### config.mk
export PLATFORM = asap7
export DESIGN_NAME = am_modulator_flat
export DESIGN_NICKNAME = d
export VERILOG_FILES = /design/src/rtl/am_pkg.sv /design/src/rtl/am_modulator_if.sv /design/src/rtl/am_sine_lut.sv /design/src/rtl/am_modulator.sv /design/src/flat_wrapper.sv
export SDC_FILE = /design/constraint.sdc
export NUM_CORES = 1
export LEC_CHECK = 0
export BUFFER_PORTS_ARGS = -buffer_cell BUFx2_ASAP7_75t_R
export CAP_MARGIN = 20
export CELL_PAD_IN_SITES_DETAIL_PLACEMENT = 0
export CELL_PAD_IN_SITES_GLOBAL_PLACEMENT = 1
export CORE_MARGIN = 1
export CORE_UTILIZATION = 45
export CORNER = TC
export DETAILED_ROUTE_END_ITERATION = 10
export PLACE_DENSITY = 0.83
export SETUP_SLACK_MARGIN = 5.0
export SLEW_MARGIN = 20
export SYNTH_ARGS = -nofsm -noshare
export SYNTH_HDL_FRONTEND = slang
export SYNTH_SLANG_ARGS = --single-unit
export TNS_END_PERCENT = 5
### constraint.sdc
# times in ps, capacitances in fF
create_clock -name clk -period 1020 [get_ports clk]
set_clock_uncertainty 5 [all_clocks]
set_input_delay 0 -clock clk [delete_from_list [all_inputs] [get_ports clk]]
set_output_delay 0 -clock clk [all_outputs]
set_load 0.5 [all_outputs]
### src/rtl/am_pkg.sv
// Shared definitions for the AM modulator: FSM state encoding and sine-table geometry.
package am_pkg;
  typedef enum logic [1:0] {S_IDLE, S_ENV, S_MULI, S_MULQ} state_t;
  localparam int SINE_AMP = 127;
  localparam int IDX_W    = 8;
endpackage

### src/rtl/am_modulator_if.sv
// Audio-in / I-Q-out bus of the AM modulator; master is the sample source, slave the modulator.
interface am_modulator_if #(parameter int PHASE_W = 16);
  logic signed [7:0]  d_in;
  logic               d_valid;
  logic [7:0]         mod_index;
  logic [PHASE_W-1:0] tune_word;
  logic signed [7:0]  I_out;
  logic signed [7:0]  Q_out;
  logic               out_valid;
  logic               busy;
  logic               overrun;

  modport master (output d_in, d_valid, mod_index, tune_word,
                  input  I_out, Q_out, out_valid, busy, overrun);
  modport slave  (input  d_in, d_valid, mod_index, tune_word,
                  output I_out, Q_out, out_valid, busy, overrun);
endinterface

### src/rtl/am_sine_lut.sv
// Combinational sin/cos for an 8-bit phase index, folded from a 64-entry quarter-wave ROM.
module am_sine_lut
  import am_pkg::*;
(
  input  logic [IDX_W-1:0]  k,
  output logic signed [7:0] sin_o,
  output logic signed [7:0] cos_o
);
  // round(127*sin(2*pi*i/256)), i = 0..63
  localparam logic [6:0] QROM [64] = '{
    7'd0,   7'd3,   7'd6,   7'd9,   7'd12,  7'd16,  7'd19,  7'd22,
    7'd25,  7'd28,  7'd31,  7'd34,  7'd37,  7'd40,  7'd43,  7'd46,
    7'd49,  7'd51,  7'd54,  7'd57,  7'd60,  7'd63,  7'd65,  7'd68,
    7'd71,  7'd73,  7'd76,  7'd78,  7'd81,  7'd83,  7'd85,  7'd88,
    7'd90,  7'd92,  7'd94,  7'd96,  7'd98,  7'd100, 7'd102, 7'd104,
    7'd106, 7'd107, 7'd109, 7'd111, 7'd112, 7'd113, 7'd115, 7'd116,
    7'd117, 7'd118, 7'd120, 7'd121, 7'd122, 7'd122, 7'd123, 7'd124,
    7'd125, 7'd125, 7'd126, 7'd126, 7'd126, 7'd127, 7'd127, 7'd127};

  // Odd quadrants read the ROM mirrored; the peak (j==0 there) lies just past the table end.
  function automatic logic signed [7:0] fold(input logic [7:0] kk);
    logic [5:0] j;
    logic [6:0] mag;
    j = kk[5:0];
    if (!kk[6])         mag = QROM[j];
    else if (j == 6'd0) mag = 7'(SINE_AMP);
    else                mag = QROM[6'(7'd64 - {1'b0, j})];
    fold = kk[7] ? -$signed({1'b0, mag}) : $signed({1'b0, mag});
  endfunction

  assign sin_o = fold(k);
  assign cos_o = fold(8'(k + 8'd64));
endmodule

### src/rtl/am_modulator.sv
// AM modulator: envelope from audio*index, rotated by a per-sample NCO, all products
// through one registered 9x9 signed multiplier sequenced by a 4-state FSM.
module am_modulator
  import am_pkg::*;
#(
  parameter int unsigned CARRIER_LVL = 128,
  parameter int          PHASE_W     = 16
) (
  input logic          clk,
  input logic          rst_n,
  am_modulator_if.slave bus
);
  localparam logic [7:0] CL8 = 8'(CARRIER_LVL);

  state_t               state;
  logic [PHASE_W-1:0]   phase;
  logic [IDX_W-1:0]     ph_k;
  logic [7:0]           env_r;
  logic signed [10:0]   prod_hi;   // product >>> 7; bits [8:1] give product >>> 8
  logic signed [7:0]    i_r, i_q, q_q;
  logic                 vld_q, ovr_q;
  logic signed [8:0]    mul_a, mul_b;
  logic signed [10:0]   env_w;
  logic [7:0]           env_c;
  logic signed [7:0]    sin_v, cos_v;

  am_sine_lut u_lut (.k(ph_k), .sin_o(sin_v), .cos_o(cos_v));

  always_comb begin
    env_w = $signed({3'b000, CL8}) + prod_hi;
    if (env_w < 11'sd0)        env_c = 8'd0;
    else if (env_w > 11'sd255) env_c = 8'd255;
    else                       env_c = env_w[7:0];
  end

  // Multiplier operand select: audio*index, then env*cos, then env*sin.
  always_comb begin
    mul_a = '0;
    mul_b = '0;
    case (state)
      S_IDLE: begin mul_a = {bus.d_in[7], bus.d_in}; mul_b = {1'b0, bus.mod_index}; end
      S_ENV:  begin mul_a = {1'b0, env_c};           mul_b = {cos_v[7], cos_v};     end
      S_MULI: begin mul_a = {1'b0, env_r};           mul_b = {sin_v[7], sin_v};     end
      default: ;
    endcase
  end

  always_ff @(posedge clk or negedge rst_n) begin
    if (!rst_n) begin
      state   <= S_IDLE;
      phase   <= '0;
      ph_k    <= '0;
      env_r   <= '0;
      prod_hi <= '0;
      i_r     <= '0;
      i_q     <= '0;
      q_q     <= '0;
      vld_q   <= 1'b0;
      ovr_q   <= 1'b0;
    end else begin
      prod_hi <= 11'((18'(mul_a) * 18'(mul_b)) >>> 7);
      vld_q   <= 1'b0;
      ovr_q   <= bus.d_valid && (state != S_IDLE);
      case (state)
        S_IDLE: if (bus.d_valid) begin
          ph_k  <= phase[PHASE_W-1 -: IDX_W];
          phase <= phase + bus.tune_word;
          state <= S_ENV;
        end
        S_ENV: begin
          env_r <= env_c;
          state <= S_MULI;
        end
        S_MULI: begin
          i_r   <= prod_hi[8:1];
          state <= S_MULQ;
        end
        S_MULQ: begin
          i_q   <= i_r;
          q_q   <= prod_hi[8:1];
          vld_q <= 1'b1;
          state <= S_IDLE;
        end
        default: state <= S_IDLE;
      endcase
    end
  end

  assign bus.I_out     = i_q;
  assign bus.Q_out     = q_q;
  assign bus.out_valid = vld_q;
  assign bus.overrun   = ovr_q;
  assign bus.busy      = (state != S_IDLE);
endmodule

### src/flat_wrapper.sv
// flat-port wrapper written by rule: the top's interface ports become plain ports
module am_modulator_flat import am_pkg::*;
#(
  parameter int unsigned CARRIER_LVL = 128,
  parameter int          PHASE_W     = 16
)
  (clk, rst_n, bus_d_in, bus_d_valid, bus_mod_index, bus_tune_word, bus_I_out, bus_Q_out, bus_out_valid, bus_busy, bus_overrun);
  am_modulator_if #(.PHASE_W(PHASE_W)) bus_i ();
  input logic clk;
  input logic rst_n;
  input wire logic [$bits(bus_i.d_in)-1:0] bus_d_in;
  input wire logic [$bits(bus_i.d_valid)-1:0] bus_d_valid;
  input wire logic [$bits(bus_i.mod_index)-1:0] bus_mod_index;
  input wire logic [$bits(bus_i.tune_word)-1:0] bus_tune_word;
  output wire logic [$bits(bus_i.I_out)-1:0] bus_I_out;
  output wire logic [$bits(bus_i.Q_out)-1:0] bus_Q_out;
  output wire logic [$bits(bus_i.out_valid)-1:0] bus_out_valid;
  output wire logic [$bits(bus_i.busy)-1:0] bus_busy;
  output wire logic [$bits(bus_i.overrun)-1:0] bus_overrun;
  assign bus_i.d_in = bus_d_in;
  assign bus_i.d_valid = bus_d_valid;
  assign bus_i.mod_index = bus_mod_index;
  assign bus_i.tune_word = bus_tune_word;
  assign bus_I_out = bus_i.I_out;
  assign bus_Q_out = bus_i.Q_out;
  assign bus_out_valid = bus_i.out_valid;
  assign bus_busy = bus_i.busy;
  assign bus_overrun = bus_i.overrun;
  am_modulator #(.CARRIER_LVL(CARRIER_LVL), .PHASE_W(PHASE_W)) u_core (.clk(clk), .rst_n(rst_n), .bus(bus_i));
endmodule
==> results of run 1 <==
## path summary, 6_finish.rpt
check,start,to
setup / recovery,u_core.ph_k[4]$_DFFE_PN0P_,u_core.prod_hi[9]$_DFF_PN0_
hold / removal,bus_tune_word[7],u_core.phase[7]$_DFFE_PN0P_
setup reg to reg,u_core.ph_k[4]$_DFFE_PN0P_,u_core.prod_hi[9]$_DFF_PN0_
hold reg to reg,u_core.i_r[3]$_DFFE_PN0P_,u_core.i_r[3]$_DFFE_PN0P_
max in group asynchronous,rst_n,u_core.prod_hi[4]$_DFF_PN0_
min in group asynchronous,rst_n,u_core.phase[7]$_DFFE_PN0P_
## registers in the layout, indices dropped and copies added (netlist names)
register and count:
u_core.phase 16, u_core.prod_hi 10, u_core.bus.I_out 8, u_core.bus.Q_out 8, u_core.env_r 8, u_core.i_r 8, u_core.ph_k 8, u_core.state 2
u_core.bus.out_valid 1, u_core.bus.overrun 1
## cells by family after synthesis
family / Yosys count / synth area share, %
xor gates and xnor gates: 64 / 7.62
other: 1 / 0.0324
DFF: 70 / 19.7
adders and majority gates: 80 / 10.6
buffers and inverters: 219 / 9.68
AOI/OAI and AO/OA: 316 / 27.4
and+or+nand+nor: 362 / 24.9
## routing by layer
layer | vias up | part of all wire [%] | track usage, %
M7 | - | 0 | 0
M6 | 0 | 0 | 0
M5 | 0 | 1.5 | 1.47
M4 | 53 | 7.2 | 1.56
M3 | 550 | 56 | 23.6
M2 | 6205 | 35 | 21.5
M1 | 4294 | - | -
## cell usage after synthesis, drive strengths merged, types with 4 or more instances
master,count,area [µm²]
DFFASRHQN,70,26.5
AO21,95,8.33
AND3,48,4.32
OR2,29,2.54
OA31,9,1.97
AND5,7,0.816
AO211,6,1.40
NOR2,30,2.68
XNOR2,41,6.58
OR4,16,1.65
OR5,5,0.583
NAND2,69,6.04
AOI21,30,3.50
AO31,8,1.87
AOI22,6,0.875
AO32,22,2.57
OA21,71,7.25
OAI21,18,2.10
FA,53,10.8
INV,140,6.24
OR3,32,2.80
AO22,6,0.787
NOR3,4,0.642
BUF,79,6.82
MAJ,27,3.54
NAND3,8,1.28
OA211,16,1.87
AND2,95,8.31
AOI211,4,0.700
AO221,17,2.48
AND4,19,1.94
XOR2,23,3.70
## stage by stage
stage / instances / hold WS, ps / instance area, µm² / util [%]
2_1_floorplan: 1181 / -26.2 / 139 / -
3_3_place_gp: 1500 / 22.2 / 159 / 54.2
3_5_place_dp: 1500 / 22.3 / 159 / 54.2
4_1_cts: 1566 / 1.29 / 166 / 56.4
5_1_grt: 1574 / 1.15 / 167 / 56.8
6_report: 1574 / 5.18 / 167 / 56.8
## timing repair
item,in CTS,in global routing
gates resized for setup,15,5
setup buffers,16,3
cloned,2,0
endpoints found under the setup margin,5,7
pin swaps,41,23
hold endpoints to repair,87,34
hold buffers,32,3
## final cells by class
| cell class | count | share of cell area, % |
|---|---|---|
| clock buffers | 14 | 0.969 |
| clock inverters | 2 | 0.0960 |
| multi-input cells | 822 | 57.4 |
| inverters | 140 | 3.76 |
| tie cells | 70 | 1.83 |
| flip-flops and latches | 70 | 15.9 |
| well taps | 126 | 2.20 |
| repair buffers | 330 | 17.8 |
## worst max-delay path: cells and delay by family, from the launching register on
| family | cells | cell delay (ps) |
|---|---|---|
| buffers and inverters | 4 | 98 |
| and+or+nand+nor | 16 | 422 |
| DFF | 1 | 73 |
| adders and majority gates | 3 | 97 |
| AOI/OAI and AO/OA | 16 | 395 |
==> results.sh, run 1 <==
export IMPL_synth_ff_type="DFFASRHQNx1"
export IMPL_cts_buffer_depth=2
export IMPL_drt_iter0_drc=240
export IMPL_netlist_area_um2=135
export IMPL_grt_total_usage_pct=10.1
export IMPL_yosysSeqAreaShare_pct=19.7
export IMPL_cts_root_buf="BUFx4"
export IMPL_pre_cts_ws_ps=-90.7
export IMPL_crit_type="flop to flop"
export IMPL_vias=11100
export IMPL_synth_seq_cells=70
export IMPL_synthArstFlopShare_pct=100
export IMPL_fillers=1520
export IMPL_drive_gt1_share_pct=47.9
export IMPL_place_hpwl_mm=2.44
export IMPL_maxSlewHeadroom_pct=57.0
export IMPL_postRouteAntennaNets=0
export IMPL_worst_slew_pin_slew_ps=138
export IMPL_setup_viol=4
export IMPL_start_util_pct=45.9
export IMPL_wl_m2_mm=1.06
export IMPL_portBuffers=53
export IMPL_finalMaxSlewViolations=0
export IMPL_fp_dieH_um=19.3
export IMPL_reg2reg_slack_ps=-91
export IMPL_syn_inst=1112
export IMPL_fin_tns_setup_ps=-236
export IMPL_period_minus_slack_ps=1111
export IMPL_grt_pass1_wl_mm=4.92
export IMPL_timing_fmax_ghz=0.900
export IMPL_grt_setup_unrepaired="yes"
export IMPL_finalHoldViolCount=0
export IMPL_wirelength_mm=3.04
export IMPL_path_clk_slew_ps=23
export IMPL_cp_start_kind="flop"
export IMPL_min_path_type="primary input to flop"
export IMPL_slowest_stage="DFFASRHQNx1"
export IMPL_end_kind="flop"
export IMPL_htreeDepth=3
export IMPL_syn_avg_cell_area_um2=0.121
export IMPL_viasPerCell=7.05
export IMPL_rows=63
export IMPL_num_antenna_cells=0
export IMPL_syn_to_final_growth_pct=23.8
export IMPL_status="finished, violations left"
export IMPL_ioPinCount=54
export IMPL_fin_ws_ps=-90.8
export IMPL_cpMostUsedCell="AO21x1"
export IMPL_dr_pass1_iters=4
export IMPL_multiInputGateArea_um2=96.0
export IMPL_synth_distinct_cells=48
export IMPL_ff_latch_area_um2=26.5
export IMPL_cp_required_ps=1063
export IMPL_drc_errors=0
export IMPL_wl_per_cell_um=1.93
export IMPL_cp_data_arrival_time_ps=1154
export IMPL_nets=1531
export IMPL_die_x_um=19.3
export IMPL_overflow=0
export IMPL_period_share_pct=109
export IMPL_insertion_delay_ps=64
export IMPL_cpPeakStageDelay_ps=73
export IMPL_place_gp_congestion=0.592
export IMPL_r2r_cells=39
export IMPL_clock_sinks=70
export IMPL_cts_tree="done"
export IMPL_coreArea_um2=294
export IMPL_drv_cap=0
export IMPL_die_area_um2=373
export IMPL_grt_max_degree=71
export IMPL_grt_pass1_vias=10300
export IMPL_yosys_warnings=1
export IMPL_violations="setup timing"
export IMPL_cts_buffers=9
export IMPL_wl_m4_um=219
export IMPL_final_common_cell="BUFx3"
export IMPL_layout_common_cells="214 x BUFx3, 135 x INVx1, 93 x AND2x2, 91 x AO21x1, 90 x BUFx2"
export IMPL_crit_fanout=8
export IMPL_hold_depth=4
export IMPL_wl_m3_mm=1.71
Power of run 1 is left out: the tool's default activity adds up to more than one toggle a clock period on the data nets, which glitch-free logic cannot reach.
==> run 2: changes to the inputs <==
--- a/config.mk
+++ b/config.mk
@@ -18,5 +18,7 @@
 export SLEW_MARGIN = 20
 export SYNTH_ARGS = -nofsm -noshare
 export SYNTH_HDL_FRONTEND = slang
+export SYNTH_HIERARCHICAL = 1
+export SYNTH_MINIMUM_KEEP_SIZE = 0
 export SYNTH_SLANG_ARGS = --single-unit
 export TNS_END_PERCENT = 5
==> run 2 against run 1 <==
Against the previous run:
- the flow finishes with violations (hold timing)
- register-to-register slack better by 130 ps
- hold slack worse by 7.7 ps
- final area down 17%
- via count down 18%
- global-route usage down 1.4 points
- fmax up 13%
- setup slack better by 130 ps
- utilization down 5.8 points
- critical path type unchanged
==> results.sh, run 2 <==
export IMPL_status="finished, violations left"
export IMPL_violations="hold timing"
export IMPL_largest_register_ffs=16
export IMPL_yosysTopAreaCell="DFFASRHQNx1"
export IMPL_postRouteAntennaNets=0
export IMPL_place_hpwl_mm=1.92
export IMPL_start_util_pct=45.3
export IMPL_portBuffers=53
export IMPL_drt_iter0_drc=171
export IMPL_syn_inst=1026
export IMPL_setup_viol=0
export IMPL_die_area_um2=344
export IMPL_final_common_cell="INVx1"
export IMPL_cpPeakStageDelay_ps=79
export IMPL_viasPerCell=6.95
export IMPL_path_clk_slew_ps=24
export IMPL_fillers=1411
export IMPL_holdWs_ps=-2.49
export IMPL_grt_total_usage_pct=8.67
export IMPL_die_x_um=18.6
export IMPL_reg2reg_slack_ps=39
export IMPL_yosysSeqAreaShare_pct=21.2
export IMPL_place_gp_congestion=0.568
export IMPL_grt_pass1_vias=8301
export IMPL_cp_required_ps=1062
export IMPL_yosysTopAreaCellShare_pct=21.2
export IMPL_syn_to_final_growth_pct=12.5
export IMPL_timing_fmax_ghz=1.02
export IMPL_synth_distinct_cells=47
export IMPL_coreArea_um2=272
export IMPL_num_antenna_cells=0
export IMPL_finalHoldViolCount=1
export IMPL_rows=61
export IMPL_finalInstanceArea_um2=139
export IMPL_fp_dieH_um=18.6
export IMPL_min_path_type="primary input to async pin"
export IMPL_wl_per_cell_um=1.85
export IMPL_wirelength_mm=2.43
export IMPL_overflow=0
export IMPL_utilization_pct=51.0
export IMPL_crit_type="flop to flop"
export IMPL_ioPinCount=54
export IMPL_synthTopCellsByArea="DFFASRHQNx1 21%, FAx1 9.3%, AND2x2 7.1%, XNOR2x2 6.9%, OA21x2 6.9%"
export IMPL_yosys_top_cells_count="142 x INVx1, 100 x AND2x2, 96 x NAND2x1"
export IMPL_end_kind="flop"
export IMPL_maxSlewHeadroom_pct=21.4
export IMPL_synth_ff_type="DFFASRHQNx1"
export IMPL_cpMostUsedCell="AO21x1"
export IMPL_syn_avg_cell_area_um2=0.120
export IMPL_layout_common_cells="136 x INVx1, 100 x AND2x2, 96 x NAND2x1, 85 x BUFx2, 83 x OA21x2"
export IMPL_yosys_warnings=34
export IMPL_largestRegisters="u_core/phase (16), u_core/prod_hi (9)"
export IMPL_crit_reg2reg_capture="u_core/prod_hi[6]$_DFF_PN0_"
export IMPL_finalMaxSlewViolations=0
export IMPL_nets=1273
export IMPL_period_share_pct=96.2
export IMPL_crit_fanout=10
export IMPL_slowest_stage="FAx1"
export IMPL_insertion_delay_ps=65
export IMPL_clock_sinks=69
export IMPL_grt_pass1_wl_mm=3.97
export IMPL_multiInputGateArea_um2=85.4
export IMPL_reg2reg_from="u_core/ph_k[5]$_DFFE_PN0P_"
export IMPL_dr_pass1_iters=4
export IMPL_period_minus_slack_ps=981
export IMPL_worst_slew_pin_slew_ps=251
export IMPL_cts_buffer_depth=2
export IMPL_placed_cell_area_um2=132
export IMPL_drv_cap=0
export IMPL_synth_most_common_cell="INVx1"
export IMPL_synth_seq_cells=69
export IMPL_cts_root_buf="BUFx4"
export IMPL_cts_buffers=9
export IMPL_htreeDepth=3
export IMPL_vias=9099
export IMPL_drc_errors=0
export IMPL_cts_tree="done"
export IMPL_ff_latch_area_um2=26.2
export IMPL_cp_start_kind="flop"
export IMPL_grt_max_degree=70
export IMPL_regMostFlops="u_core/phase"
export IMPL_drive_gt1_share_pct=42.9
export IMPL_r2r_cells=31
export IMPL_cp_data_arrival_time_ps=1024
export IMPL_grt_setup_unrepaired="no"
export IMPL_netlist_area_um2=123
export IMPL_synthArstFlopShare_pct=100
run 2: how the worst max path moves through the flow:
stage / start / to / slack [ps] / cells after the start
after floorplan: u_core/ph_k[5]$_DFFE_PN0P_ / u_core/prod_hi[6]$_DFF_PN0_ / 21 / 31
after global placement: u_core/ph_k[5]$_DFFE_PN0P_ / u_core/prod_hi[9]$_DFF_PN0_ / 2 / 24
after detailed placement: u_core/ph_k[5]$_DFFE_PN0P_ / u_core/prod_hi[9]$_DFF_PN0_ / -11 / 24
after CTS: u_core/ph_k[5]$_DFFE_PN0P_ / u_core/prod_hi[6]$_DFF_PN0_ / 0.2 / 31
after global routing: u_core/ph_k[5]$_DFFE_PN0P_ / u_core/prod_hi[6]$_DFF_PN0_ / 3 / 30
final: u_core/ph_k[5]$_DFFE_PN0P_ / u_core/prod_hi[6]$_DFF_PN0_ / 39 / 31
run 2: final cells by class:
cell class	instances	share of cell area, %
Multi-Input combinational cell	744	61.6
Sequential cell	69	18.8
Timing Repair Buffer	143	8.77
Inverter	146	4.74
Tap cell	122	2.56
Tie cell	69	2.17
Clock buffer	10	0.809
Clock inverter	6	0.536
run 2: cell families (layout without fill, tap and decap cells):
group	count (synthesis)	count (layout)	share of synthesized area, %
xor gates and xnor gates	78	78	10.2
buffers and inverters	212	305	9.64
adders and majority gates	83	83	12.1
AOI/OAI and AO/OA	281	281	25.1
and+or+nand+nor	302	302	21.7
other	1	69	0.0354
DFF	69	69	21.2
run 2: critical path, delay by kind of cell (launching register included):
kind / cells / cell delay (ps)
AOI/OAI and AO/OA: 13 / 362
and+or+nand+nor: 6 / 145
adders and majority gates: 3 / 169
DFF: 1 / 63
buffers and inverters: 7 / 146
xor gates and xnor gates: 2 / 69
run 2: metrics by stage:
step | setup TNS, ps | std cells | setup slack (ps)
floorplan | 0 | 1094 | 21.2
global placement | 0 | 1243 | 2.37
detailed placement | -16.4 | 1243 | -10.8
CTS | 0 | 1293 | 0.198
global route | 0 | 1309 | 3.08
finish | 0 | 1309 | 38.9
run 2: what timing repair did:
item,4_1_cts,5_1_grt
hold buffers,32,0
setup buffers,2,16
endpoints found under the setup margin,4,6
pin swaps,2,15
resized for setup,0,23
hold endpoints to repair,86,0
run 2: per-layer routing:
metal | vias to the layer above | GRT usage [%] | wire length [µm]
M1 | 3486 | - | -
M5 | 0 | 1.57 | 48
M2 | 5113 | 18.9 | 858
M7 | - | 0 | 0
M3 | 437 | 19.7 | 1350
M6 | 0 | 0 | 0
M4 | 63 | 1.68 | 166
Power of run 2 is left out for the same reason.
==> run 3: changes to the inputs <==
--- a/config.mk
+++ b/config.mk
@@ -9,11 +9,13 @@
 export CAP_MARGIN = 20
 export CELL_PAD_IN_SITES_DETAIL_PLACEMENT = 0
 export CELL_PAD_IN_SITES_GLOBAL_PLACEMENT = 1
+export CORE_ASPECT_RATIO = 1.4
 export CORE_MARGIN = 1
 export CORE_UTILIZATION = 45
 export CORNER = TC
 export DETAILED_ROUTE_END_ITERATION = 10
 export PLACE_DENSITY = 0.83
+export REMOVE_ABC_BUFFERS = 1
 export SETUP_SLACK_MARGIN = 5.0
 export SLEW_MARGIN = 20
 export SYNTH_ARGS = -nofsm -noshare
==> run 3 against run 2 <==
Against the previous run:
- the flow now finishes without violations
- first-iteration DRC count up 29%
- utilization rose by 0.22 points
- wire length rose by 5.7%
- global-route usage is 0.22 points higher
- final area is essentially flat
- critical path depth increased by 1
- critical path type unchanged
- highest routed layer unchanged
==> results.sh, run 3 (synthesis results as in run 2) <==
export IMPL_drt_iter0_drc=220
export IMPL_nets=1269
export IMPL_drive_gt1_share_pct=42.6
export IMPL_grt_total_usage_pct=8.89
export IMPL_end_kind="flop"
export IMPL_ioPinCount=54
export IMPL_place_gp_congestion=0.570
export IMPL_cts_buffers=9
export IMPL_cts_buffer_depth=2
export IMPL_die_x_um=16.0
export IMPL_viasPerCell=6.84
export IMPL_crit_fanout=12
export IMPL_place_hpwl_mm=2.01
export IMPL_period_minus_slack_ps=985
export IMPL_setup_viol=0
export IMPL_min_path_type="primary input to flop"
export IMPL_worst_slew_pin_slew_ps=223
export IMPL_timing_fmax_ghz=1.01
export IMPL_fp_dieH_um=21.6
export IMPL_holdWs_ps=3.97
export IMPL_cp_start_kind="flop"
export IMPL_maxSlewHeadroom_pct=30.2
export IMPL_status="finished, final reports clean"
export IMPL_drc_errors=0
export IMPL_overflow=0
export IMPL_grt_setup_unrepaired="yes"
export IMPL_slowest_stage="DFFASRHQNx1"
export IMPL_finalMaxSlewViolations=0
export IMPL_crit_type="flop to flop"
export IMPL_clock_sinks=69
export IMPL_regMostFlops="u_core/phase"
export IMPL_fillers=1513
export IMPL_final_common_cell="INVx1"
export IMPL_cp_data_arrival_time_ps=1026
export IMPL_cpMostUsedCell="OA211x2"
export IMPL_layout_common_cells="135 x INVx1, 100 x AND2x2, 96 x NAND2x1, 88 x BUFx2, 83 x OA21x2"
export IMPL_wirelength_mm=2.56
export IMPL_grt_max_degree=70
export IMPL_insertion_delay_ps=64
export IMPL_reg2reg_slack_ps=35
export IMPL_dr_pass1_iters=5
export IMPL_coreArea_um2=271
export IMPL_fin_tns_setup_ps=0
export IMPL_largestRegisters="u_core/phase (16), u_core/prod_hi (9)"
export IMPL_cts_tree="done"
export IMPL_start_util_pct=45.6
export IMPL_wl_per_cell_um=1.93
export IMPL_period_share_pct=96.6
export IMPL_syn_to_final_growth_pct=12.4
export IMPL_drv_cap=0
export IMPL_postRouteAntennaNets=0
export IMPL_finalHoldViolCount=0
export IMPL_cpPeakStageDelay_ps=62
export IMPL_utilization_pct=51.2
export IMPL_vias=9071
export IMPL_grt_pass1_wl_mm=4.05
export IMPL_rows=72
export IMPL_num_antenna_cells=0
export IMPL_cp_required_ps=1060
export IMPL_largest_register_ffs=16
export IMPL_grt_pass1_vias=8536
export IMPL_cts_root_buf="BUFx4"
export IMPL_path_clk_slew_ps=24
export IMPL_portBuffers=53
export IMPL_htreeDepth=3
export IMPL_die_area_um2=345
run 3: routing by layer:
metal,vias up,track usage [%],wire [µm]
M1,3473,-,-
M2,5104,16.9,808
M3,435,22.3,1540
M4,59,1.74,157
M5,0,1.38,55
M6,0,0,0
M7,-,0,0
run 3: worst paths after layout:
check | from | end | depth (start not counted)
hold reg to reg | u_core/env_r[1]$_DFFE_PN0P_ | u_core/env_r[1]$_DFFE_PN0P_ | 1
hold / removal | bus_tune_word[4] | u_core/phase[4]$_DFFE_PN0P_ | 4
min in group asynchronous | rst_n | u_core/bus.out_valid$_DFF_PN0_ | 4
max in group asynchronous | rst_n | u_core/phase[14]$_DFFE_PN0P_ | 4
setup reg to reg | u_core/ph_k[5]$_DFFE_PN0P_ | u_core/prod_hi[6]$_DFF_PN0_ | 32
setup / recovery | u_core/ph_k[5]$_DFFE_PN0P_ | u_core/prod_hi[6]$_DFF_PN0_ | 32
run 3: area by class of cell:
cell class | count | area, µm² | area share (%)
inverter | 146 | 6.59 | 4.75
timing repair buffer | 139 | 11.6 | 8.37
multi-input combinational | 744 | 85.4 | 61.6
tap | 144 | 4.20 | 3.03
sequential | 69 | 26.2 | 18.9
tie | 69 | 3.02 | 2.18
clock buffer | 12 | 1.37 | 0.988
clock inverter | 4 | 0.365 | 0.263
run 3: critical path, delay by kind of cell (launching register included):
| kind | cells | cell delay [ps] |
|---|---|---|
| AO/OA/AOI/OAI | 12 | 342 |
| XOR/XNOR | 3 | 115 |
| adder cells (fa/ha/maj) | 3 | 124 |
| buffers and inverters | 8 | 152 |
| flip-flops | 1 | 62 |
| AND/OR/NAND/NOR | 6 | 160 |
run 3: what timing repair did:
| item | in CTS | in global routing |
|---|---|---|
| hold buffers | 31 | 0 |
| resized for setup | 0 | 14 |
| hold endpoints to repair | 86 | 0 |
| setup buffers | 0 | 13 |
| endpoints found under the setup margin | 0 | 6 |
run 3: through the flow:
stage,setup slack [ps],cell area [µm²],std cells
detailed placement,12.0,133,1263
global placement,24.0,133,1263
CTS,16.3,137,1310
finish,34.6,139,1327
global route,3.35,139,1327
floorplan,-173,121,1028
Power of run 3 is left out for the same reason.
